--- config.mk ---
export PLATFORM = asap7
export DESIGN_NAME = mealy_seq_det
export DESIGN_NICKNAME = d
export VERILOG_FILES = /design/src/rtl/mealy_seq_det.sv
export SDC_FILE = /design/constraint.sdc
export NUM_CORES = 1
export LEC_CHECK = 0
export ABC_AREA = 1
export BUFFER_PORTS_ARGS = -buffer_cell BUFx2_ASAP7_75t_R
export CAP_MARGIN = 20
export CORE_MARGIN = 3
export CORE_UTILIZATION = 55
export CORNER = TC
export DETAILED_ROUTE_END_ITERATION = 12
export PLACE_DENSITY_LB_ADDON = 0.3
export SYNTH_ARGS = -nofsm -noshare
export SYNTH_HDL_FRONTEND = slang
export SYNTH_SLANG_ARGS = --single-unit
--- constraint.sdc ---
# times in ps, capacitances in fF
create_clock -name clk -period 500 [get_ports clk]
set_input_delay 75 -clock clk [delete_from_list [all_inputs] [get_ports clk]]
set_output_delay 75 -clock clk [all_outputs]
set_load 0.5 [all_outputs]
--- src/rtl/mealy_seq_det.sv ---
`default_nettype none
// ============================================================================
//  Module      : mealy_seq_det
//  Description : Parametrised Mealy serial sequence detector with KMP-style
//                fallback, overlapping / non-overlapping detection and a
//                saturating match counter.
//  Ports       : clk        - system clock, rising edge
//                rst        - synchronous active-high reset
//                en         - bit-valid qualifier for din
//                din        - serial data bit (PATTERN[PAT_LEN-1] arrives first)
//                clr_cnt    - synchronous clear of match_cnt
//                match      - pattern-complete indication
//                match_cnt  - saturating count of matches
//                prog       - matched-prefix length k (debug)
//  Options     : MEALY_SEQ_DET_MATCH_REG_EN - when defined, match is
//                registered and appears one cycle after the final bit.
//  Revision    : 1.0 - initial release
// ============================================================================
module mealy_seq_det #(
    parameter int                 PAT_LEN = 4,
    parameter logic [PAT_LEN-1:0] PATTERN = 4'b1011,
    parameter bit                 OVERLAP = 1'b1,
    parameter int                 CNT_W   = 8
) (
    input  logic                       clk,
    input  logic                       rst,
    input  logic                       en,
    input  logic                       din,
    input  logic                       clr_cnt,
    output logic                       match,
    output logic [CNT_W-1:0]           match_cnt,
    output logic [$clog2(PAT_LEN)-1:0] prog
);

    localparam int KW    = $clog2(PAT_LEN);
    localparam int TBL_N = 2 ** (KW + 1);

    localparam logic [KW-1:0]    c_K_LAST  = KW'(PAT_LEN - 1);
    localparam logic [CNT_W-1:0] c_CNT_MAX = {CNT_W{1'b1}};

    // Next state for (k, b). Because k is the longest suffix of the history
    // that is a pattern prefix, the last k bits of history are exactly
    // PATTERN's first k bits, so the next state depends only on k and b.
    // The search is capped at PAT_LEN-1, which turns a full match into the
    // longest proper border (overlapping restart).
    function automatic int f_next(input int k, input bit b);
        bit [15:0] v_pat;
        bit [15:0] v_str;
        int        v_best;
        int        v_idx;
        int        v_pi;
        bit        v_ok;
        v_pat  = 16'(PATTERN);
        v_str  = '0;
        v_best = 0;
        for (int i = 0; i < PAT_LEN; i++) begin
            v_pi = PAT_LEN - 1 - i;
            if (i < k) begin
                v_str[i[3:0]] = v_pat[v_pi[3:0]];
            end else if (i == k) begin
                v_str[i[3:0]] = b;
            end
        end
        if ((k == PAT_LEN - 1) && (b == v_pat[0]) && !OVERLAP) begin
            return 0;
        end
        for (int j = 1; j < PAT_LEN; j++) begin
            if (j <= k + 1) begin
                v_ok = 1'b1;
                for (int i = 0; i < j; i++) begin
                    v_idx = k + 1 - j + i;
                    v_pi  = PAT_LEN - 1 - i;
                    if (v_pat[v_pi[3:0]] != v_str[v_idx[3:0]]) begin
                        v_ok = 1'b0;
                    end
                end
                if (v_ok) begin
                    v_best = j;
                end
            end
        end
        return v_best;
    endfunction

    logic [KW-1:0]    r_k;
    logic [CNT_W-1:0] r_cnt;
    logic [KW-1:0]    w_nxt_tbl [TBL_N];
    logic             w_legal;
    logic             w_hit;

    // Transition table indexed by {k, b}; encodings k >= PAT_LEN map to 0.
    for (genvar gi = 0; gi < TBL_N; gi++) begin : g_tbl
        if ((gi / 2) < PAT_LEN) begin : g_legal_ent
            assign w_nxt_tbl[gi] = KW'(f_next(gi / 2, bit'(gi % 2)));
        end else begin : g_illegal_ent
            assign w_nxt_tbl[gi] = '0;
        end
    end

    // When PAT_LEN is a power of two every encoding of k is legal.
    if (PAT_LEN == (2 ** KW)) begin : g_legal_full
        assign w_legal = 1'b1;
    end else begin : g_legal_chk
        assign w_legal = (r_k <= c_K_LAST);
    end

    assign w_hit = en & ~rst & (r_k == c_K_LAST) & (din == PATTERN[0]);

    always_ff @(posedge clk) begin
        if (rst) begin
            r_k   <= '0;
            r_cnt <= '0;
        end else begin
            if (!w_legal) begin
                r_k <= '0;
            end else if (en) begin
                r_k <= w_nxt_tbl[{r_k, din}];
            end

            // A clear wins over an increment in the same cycle.
            if (clr_cnt) begin
                r_cnt <= '0;
            end else if (w_hit && (r_cnt != c_CNT_MAX)) begin
                r_cnt <= r_cnt + 1'b1;
            end
        end
    end

`ifdef MEALY_SEQ_DET_MATCH_REG_EN
    logic r_match;

    always_ff @(posedge clk) begin
        if (rst) begin
            r_match <= 1'b0;
        end else begin
            r_match <= w_hit;
        end
    end

    assign match = r_match;
`else
    assign match = w_hit;
`endif

    assign match_cnt = r_cnt;
    assign prog      = r_k;

endmodule
`default_nettype wire

==> metrics.txt, run 1 <==
fraction of the cycle the final worst path needs 0.537; Slew HR 0.767; antenna-violating nets left 0; Post-DP HPWL ~150 um; Seq cells post-synth 10; Final Max Slew Viols 0; Post-Synthesis Cells 81; largest net degree at the start of global routing 8; Arrival @ worst endpoint roughly 190 ps; Placement Setup Slack around 240 ps; GRT overflow 0; vias per inst 4.90; Starting Density 0.624; CTS clk-pin slew, worst paths 21 ps; Hold/Removal Path Class in -> reg; synth unique cells 16; Final Hold Vio Count 0; Crit Path Category reg -> out; GRT Overall Usage 0.0215; clock root buffer BUFx2; Psw roughly 11 uW; Worst Skew ~2.2 ps; layout cell share with drive strength beyond 1 0.350; DR DRC count 0; height of the chip slightly above 10 um; worst-path maximum fanout 4; most frequent cells in the layout BUFx2 (18), INVx1 (15), NAND2x1 (11), DFFHQNx1 (10), NOR2x1 (9); CTS buffer count 3; area grow syn2layout 22.9%; DR vias between 600 and 700; # IOs 16; clock share of power 0.392; max frequency 3720 MHz; Syn. warnings 1; sequential power share 0.520; cell row count 14; Avg Inst Size Synth 0.121 um2; register area between 2 and 3 um2; Cell Area, Synth 9.81 um2; vias in the first global route ~670; CTS resizes 0; utilization after layout 0.767; Diodes inserted 0; total core area about 16 um2; GPL Wtd Cong about 0.52; Finished Cell Area 12.1 um2; routed len/inst around 1.3 um; unrepaired setup endpoints after global routing false; Final WS setup 231 ps; Die ar. roughly 100 um2; Worst-Margin Slew 74.6 ps; Setup Buffers After CTS 0; Hold Path Depth 4; H-tree depth 1; sequential share of the synthesized area 0.297; startpoint types flip-flop; overall power 46.7 uW; Multi-input gate area 6.07 um2; Int Pwr 35.3 uW; Initial DRC Count 11; placed instance area between 10 and 15 um2; Combinational Power Share 0.088; crit path time final 269 ps; die width 10.2 um; PwrDens between 3000 and 4000 nW/um2; drt pass-1 iters 2; Leak 0.00983 uW; status finished clean; later-pin clock latency in the skew report 40 ps; WL final 172 um; IO buf count 15; setup TNS after final layout 0 ps; Net Sw Frac 0.244; Longest Clk Path Bufs 2; # nets final 106; worst path required time 425 ps; CTS tree built; fill count 83; most common cell after layout, fill and taps aside BUFx2; max cap viols 0; wire length of the first global-routing pass between 200 and 300 um; endpoints failing setup 0; R2R depth 6; crit end category output pin; Clock Sink Count 10; Max rail drop VDD 1.54 mV; Hold Buf Count CTS 0; syn nets 86
-- power by group through the flow --
stage | sequential (uW) | clock, uW | combinational, uW
floorplan | 25.2 | 0 | 2.72
global placement | 25.2 | 0 | 4.10
detailed placement | 25.2 | 0 | 4.15
CTS | 24.3 | 18.8 | 4.17
global route | 24.3 | 19.4 | 4.34
finish | 24.3 | 18.3 | 4.11
-- routing by layer --
layer	routed length (um)	part of all wire	up-vias	track usage
M7	0	0	-	0
M3	65	0.38	28	0.0349
M1	-	-	284	-
M5	4	0.023	0	0.00598
M2	61	0.35	310	0.0371
M6	0	0	0	0
M4	41	0.24	5	0.0300
-- logic make-up after synthesis --
kind of cell	after synthesis	share of synthesized area
AND/OR/NAND/NOR	33	0.366
buffers and inverters	18	0.0847
flip-flops	10	0.297
AO/OA/AOI/OAI	16	0.187
XOR/XNOR	4	0.0654
-- critical path: stages (launching register included) --
cell	delay [ps]
DFFHQNx1	65
NOR2x1	28
INVx2	17
NOR2x2	19
BUFx2	24
-- synth_stat cells --
master     n  area share
INVx1     15       0.067
NAND3x1    3       0.049
AO21x1     1      0.0089
NAND2x2    2       0.030
AOI21x1    7       0.083
NOR2x2     5       0.074
OA211x2    1       0.012
NAND2x1   11       0.098
AND2x2     1      0.0089
NOR3x1     1       0.016
AND3x1     1      0.0089
DFFHQNx1  10        0.30
OAI21x1    7       0.083
NOR2x1     9       0.080
XOR2x2     4       0.065
INVx2      3       0.018
-- path summary, 6_finish.rpt --
path	startpoint	slack (ps)	endpoint
max	prog[0]$_SDFFE_PP0P_	231	match
min	clr_cnt	65	match_cnt[5]$_SDFFE_PP0P_
max reg2reg	match_cnt[0]$_SDFFE_PP0P_	272	match_cnt[4]$_SDFFE_PP0P_
min reg2reg	match_cnt[7]$_SDFFE_PP0P_	67	match_cnt[7]$_SDFFE_PP0P_
-- state kept, by name (all words and copies together), names as in the netlist --
| signal | flops |
|---|---|
| match_cnt | 8 |
| prog | 2 |
-- stage by stage --
stage,hold WS [ps],cells
global route,66.6,128
CTS,65.0,128
finish,65.4,128
detailed placement,66.5,124
floorplan,62.2,81
global placement,65.3,124
-- area by class of cell --
cell class                      instances  area share
Sequential cell                        10       0.242
Tap cell                               28      0.0677
Inverter                               18      0.0689
Timing Repair Buffer                   15      0.0907
Multi-Input combinational cell         53       0.503
Clock buffer                            4      0.0278
No activity file was read; power rests on OpenSTA's default activity.
==> inputs of run 2 (changes only) <==
--- a/config.mk
+++ b/config.mk
@@ -9,7 +9,7 @@
 export BUFFER_PORTS_ARGS = -buffer_cell BUFx2_ASAP7_75t_R
 export CAP_MARGIN = 20
 export CORE_MARGIN = 3
-export CORE_UTILIZATION = 55
+export CORE_UTILIZATION = 53
 export CORNER = TC
 export DETAILED_ROUTE_END_ITERATION = 12
 export PLACE_DENSITY_LB_ADDON = 0.3
==> constraint.sdc (replaced) <==
# times in ps, capacitances in fF
create_clock -name clk -period 270 [get_ports clk]
set_input_delay 40.5 -clock clk [delete_from_list [all_inputs] [get_ports clk]]
set_output_delay 40.5 -clock clk [all_outputs]
set_load 0.5 [all_outputs]
==> run 2 against run 1 <==
Net effect: final area rose by 0.48%; clock power increased by 86%; sequential share of layout area down 0.12 points; critical path depth did not move; utilization decreased by 6.6 points; register-to-register slack worse by 230 ps; clock-buffer cell count did not move; die area up 1.6%; clock skew up 0.32 ps; wire length fell by 0.58%; via count stayed put; final cell count up 1.6%; critical path type unchanged; largest power group unchanged; highest routed layer unchanged.
==> metrics.txt, run 2 (synthesis results as in run 1) <==
# IOs 16 (unchanged); max frequency 4250 MHz; total core area 17.3 um2 (+9.9%); vias per inst 4.82 (-1.5%); Leak 0.00983 uW (unchanged); worst-path cell chain NOR2x1, INVx2, NOR2x2, BUFx2; GPL Wtd Cong 0.503 (-2.5%); Crit Path Category reg -> out; placed instance area 11.8 um2 (+0.50%); max cap viols 0 (unchanged); Worst-Margin Slew 73.9 ps (-0.655 ps); GRT overflow 0 (unchanged); crit path time final 235 ps; Hold Path Depth 4 (unchanged); slowest CP cell DFFHQNx1; GRT Overall Usage 0.0216 (+0.0000938); antenna-violating nets left 0 (unchanged); height of the chip 10.3 um (+0.77%); clock root buffer BUFx2; Slew HR 0.769 (+0.00205); r2r setup slk 45 ps (-227 ps); Final WS setup 34.6 ps (-197 ps); area grow syn2layout 23.5%; Max rail drop VDD 2.64 mV (+72%); Post-DP HPWL 150 um (unchanged); DR DRC count 0 (unchanged); worst-path maximum fanout 4 (unchanged); slowest stage delay, CP 66 ps (about the same); CTS tree built; Die ar. 106 um2 (+1.6%); worst hold slack 30.6 ps (-34.8 ps); DR WL M3 71 um (+9.2%); Finished Cell Area 12.1 um2 (+0.48%); Arrival @ worst endpoint 195 ps (about the same); status finished clean; setup TNS after final layout 0 ps (unchanged); unrepaired setup endpoints after global routing false; H-tree depth 1 (unchanged); Hold/Removal Path Class in -> reg; Final Hold Vio Count 0 (unchanged); DRT M2 WL 65 um (+6.6%); largest net degree at the start of global routing 8 (unchanged); CTS resizes 0 (unchanged); routed len/inst 1.32 um (-2.1%); DR vias 627 (unchanged); Setup Buffers After CTS 0 (unchanged); most frequent cells in the layout BUFx2 (18), INVx1 (15), NAND2x1 (11), DFFHQNx1 (10), NOR2x1 (9); most common cell after layout, fill and taps aside BUFx2; worst path required time 230 ps (-195 ps); PwrDens 7140 nW/um2 (+84%); IO buf count 15 (unchanged); Reg-to-Reg Start match_cnt[0]$_SDFFE_PP0P_; DR WL M4 28 um (-32%); placed cell count 126 (+1.6%); Initial DRC Count 9 (-2); Worst Skew 2.53 ps (+0.315 ps); Hold Crit Start clr_cnt; CTS clk-pin slew, worst paths 21 ps (about the same); wire length of the first global-routing pass 295 um (+6.5%); Hold Buf Count CTS 0 (unchanged); later-pin clock latency in the skew report 40 ps (about the same); # nets final 106 (unchanged); R2R depth 6 (unchanged); fraction of the cycle the final worst path needs 0.872; Starting Density 0.568 (-0.0564); crit end category output pin; Longest Clk Path Bufs 2 (unchanged); startpoint types flip-flop; R2R Path End match_cnt[2]$_SDFFE_PP0P_; die width 10.3 um (+0.77%); CTS buffer count 3 (unchanged); max reg flops 8 (unchanged); cell row count 15 (+1); Post-Layout Cell Count 130 (+1.6%); vias in the first global route 663 (-0.60%); Final Max Slew Viols 0 (unchanged); drt pass-1 iters 2 (unchanged); WL final 171 um (-0.58%); Diodes inserted 0 (unchanged); Placement Setup Slack 43.4 ps (-200 ps); layout cell share with drive strength beyond 1 0.350 (unchanged); Hold EP match_cnt[5]$_SDFFE_PP0P_; endpoints failing setup 0 (unchanged); Clock Sink Count 10 (unchanged)
## run 2: cell counts in the layout (fill, tap and decap cells not counted)
Identical to the previous run, type by type.
## run 2: worst max-delay path, delay by kind of cell (launching register included)
family | cells | cell delay (ps)
simple gates | 2 | 47
flops | 1 | 66
buf+inv | 2 | 41
## run 2: power breakdown
group	leakage (uW)	switching [uW]	internal [uW]
Clock	0.000341	15.9	18.1
Combinational	0.00729	4.66	2.91
Sequential	0.00220	0.664	44.3
Total	0.00983	21.2	65.3
## run 2: metrics by stage
step,total power (uW),utilization
2_1_floorplan,51.7,-
6_report,86.6,0.701
3_5_place_dp,54.4,0.682
3_3_place_gp,54.3,0.682
4_1_cts,87.1,0.701
5_1_grt,88.9,0.701
## run 2: worst max path at each step
stage                                          from                        end  cells after the start
after floorplan           match_cnt[0]$_SDFFE_PP0P_  match_cnt[0]$_SDFFE_PP0P_                      6
after global placement    match_cnt[0]$_SDFFE_PP0P_  match_cnt[1]$_SDFFE_PP0P_                      6
after detailed placement  match_cnt[0]$_SDFFE_PP0P_  match_cnt[3]$_SDFFE_PP0P_                      6
after CTS                      prog[0]$_SDFFE_PP0P_                      match                      4
after global routing           prog[0]$_SDFFE_PP0P_                      match                      4
final                          prog[0]$_SDFFE_PP0P_                      match                      4
## run 2: cell type report
cell class	instances	area (um2)
Clock buffer	4	0.335
Fill cell	94	5.16
Inverter	18	0.831
Multi-Input combinational cell	53	6.07
Sequential cell	10	2.92
Tap cell	30	0.875
Timing Repair Buffer	15	1.09
## run 2: routing by layer
| layer | global-route usage | share of wire |
|---|---|---|
| M4 | 0.0222 | 0.16 |
| M6 | 0 | 0 |
| M5 | 0.00969 | 0.035 |
| M3 | 0.0366 | 0.42 |
| M7 | 0 | 0 |
| M2 | 0.0391 | 0.38 |
==> inputs of run 3 (changes only) <==
--- a/config.mk
+++ b/config.mk
@@ -13,6 +13,7 @@
 export CORNER = TC
 export DETAILED_ROUTE_END_ITERATION = 12
 export PLACE_DENSITY_LB_ADDON = 0.3
+export RECOVER_POWER = 100
 export SYNTH_ARGS = -nofsm -noshare
 export SYNTH_HDL_FRONTEND = slang
 export SYNTH_SLANG_ARGS = --single-unit
==> run 3 against run 2 <==
Net effect: setup slack got worse by 12 ps; clock power about the same; sequential power about the same; sequential share of layout area increased by 0.29 points; clock-buffer cell count unchanged; clock skew about the same; maximum frequency decreased by 4.7%; via count increased by 0.48%; first-iteration DRC count decreased by 33%; final cell count unchanged; critical path type unchanged; critical endpoint unchanged.
==> metrics.txt, run 3 (synthesis results as in run 1) <==
largest net degree at the start of global routing 8 (unchanged); vias in the first global route 663 (unchanged); Clock Sink Count 10 (unchanged); wire length of the first global-routing pass 295 um (unchanged); Hold Crit Start clr_cnt; placed cell count 126 (unchanged); CTS tree built; Hold Path Depth 4 (unchanged); # IOs 16 (unchanged); height of the chip 10.3 um (unchanged); Post-DP HPWL 150 um (unchanged); max cap viols 0 (unchanged); later-pin clock latency in the skew report 40 ps (about the same); area grow syn2layout 22.0%; drt pass-1 iters 3 (+1); PwrDens 7200 nW/um2 (+0.84%); fill count 96 (+2.1%); GPL Wtd Cong 0.503 (unchanged); R2R depth 6 (unchanged); Max rail drop VDD 2.64 mV (-0.25%); vias per inst 4.85 (+0.48%); Slew HR 0.770 (+0.000950); worst-path maximum fanout 4 (unchanged); Worst Skew 2.54 ps (+0.00520 ps); WL final 171 um (unchanged); Diodes inserted 0 (unchanged); die width 10.3 um (unchanged); cell row count 15 (unchanged); Int Pwr 65.3 uW (about the same); Leak 0.00968 uW (-1.5%); fraction of the cycle the final worst path needs 0.915 (+0.0430); total core area 17.3 um2 (unchanged); crit path time final 247 ps (+11.6 ps); R2R Path End match_cnt[2]$_SDFFE_PP0P_; Worst-Margin Slew 73.6 ps (-0.304 ps); GRT Overall Usage 0.0216 (unchanged); routed len/inst 1.32 um (unchanged); status finished clean; Hold EP match_cnt[5]$_SDFFE_PP0P_; Hold Buf Count CTS 0 (unchanged); startpoint types flip-flop; Setup Buffers After CTS 0 (unchanged); H-tree depth 1 (unchanged); Final Max Slew Viols 0 (unchanged); unrepaired setup endpoints after global routing false; GRT overflow 0 (unchanged); Die ar. 106 um2 (unchanged); clock root buffer BUFx2; Final Hold Vio Count 0 (unchanged); DR DRC count 0 (unchanged); Hold/Removal Path Class in -> reg; # nets final 106 (unchanged); most common cell after layout, fill and taps aside BUFx2; setup TNS after final layout 0 ps (unchanged); crit end category output pin; Reg-to-Reg Start match_cnt[0]$_SDFFE_PP0P_; clock share of power 0.393 (about the same); max reg flops 8 (unchanged); Arrival @ worst endpoint 206 ps (+12 ps); IO buf count 15 (unchanged); Psw 20.9 uW (-1.4%); Combinational Power Share 0.086 (about the same); Initial DRC Count 6 (-3); Starting Density 0.568 (unchanged); CTS clk-pin slew, worst paths 21 ps (about the same); endpoints failing setup 0 (unchanged); sequential power share 0.521 (about the same); Post-Layout Cell Count 130 (unchanged); most frequent cells in the layout BUFx2 (18), INVx1 (17), NOR2x1 (11), NAND2x1 (11), DFFHQNx1 (10); CTS buffer count 3 (unchanged); Longest Clk Path Bufs 2 (unchanged); max frequency 4050 MHz (-4.7%); antenna-violating nets left 0 (unchanged); Crit Path Category reg -> out; CTS resizes 0 (unchanged); DR vias 630 (+0.48%); r2r setup slk 36 ps (-9 ps); Net Sw Frac 0.243 (-0.00241); layout cell share with drive strength beyond 1 0.310 (-0.0400); worst path required time 230 ps (about the same)
==> run 3: cell type report <==
cell class / count / area [um2] / share of cell area
Inverter: 18 / 0.802 / 0.0670
Multi-Input combinational cell: 53 / 5.95 / 0.497
Tap cell: 30 / 0.875 / 0.0731
Clock buffer: 4 / 0.335 / 0.0280
Timing Repair Buffer: 15 / 1.09 / 0.0914
Sequential cell: 10 / 2.92 / 0.244
==> run 3: worst max-delay path by stage <==
stage / startpoint / endpoint / cells after the start
CTS: prog[0]$_SDFFE_PP0P_ / match / 4
floorplan: match_cnt[0]$_SDFFE_PP0P_ / match_cnt[0]$_SDFFE_PP0P_ / 6
global placement: match_cnt[0]$_SDFFE_PP0P_ / match_cnt[1]$_SDFFE_PP0P_ / 6
finish: prog[0]$_SDFFE_PP0P_ / match / 4
detailed placement: match_cnt[0]$_SDFFE_PP0P_ / match_cnt[3]$_SDFFE_PP0P_ / 6
global route: prog[0]$_SDFFE_PP0P_ / match / 4
==> run 3: metrics by stage <==
step                utilization  cell area (um2)  power (uW)  setup slack [ps]  hold slack, ps
floorplan                     -             9.81        51.7              56.4            54.9
global placement          0.682             11.8        54.3              48.7            65.5
detailed placement        0.682             11.8        54.4              43.4            65.3
CTS                       0.701             12.1        87.1              33.2            31.4
global route              0.693             12.0        88.6              14.0            32.2
finish                    0.693             12.0        86.2              23.0            30.7
==> run 3: worst max-delay path, stage by stage (launching register included) <==
cell and delay (ps):
DFFHQNx1 66, NOR2x1 27, INVx1 19, NOR2x1 27, BUFx2 28
==> run 3: per-layer routing <==
metal / wire [um] / track usage / share of wire
M2: 65 / 0.0391 / 0.38
M3: 70 / 0.0366 / 0.41
M4: 27 / 0.0222 / 0.16
M5: 7 / 0.00969 / 0.041
M6: 0 / 0 / 0
M7: 0 / 0 / 0
==> run 3: power by group through the flow <==
stage,sequential (uW),clock [uW],combinational [uW]
2_1_floorplan,46.6,0,5.03
3_3_place_gp,46.7,0,7.62
3_5_place_dp,46.7,0,7.70
4_1_cts,45.0,34.4,7.71
5_1_grt,44.9,35.8,7.94
6_report,44.9,33.9,7.39
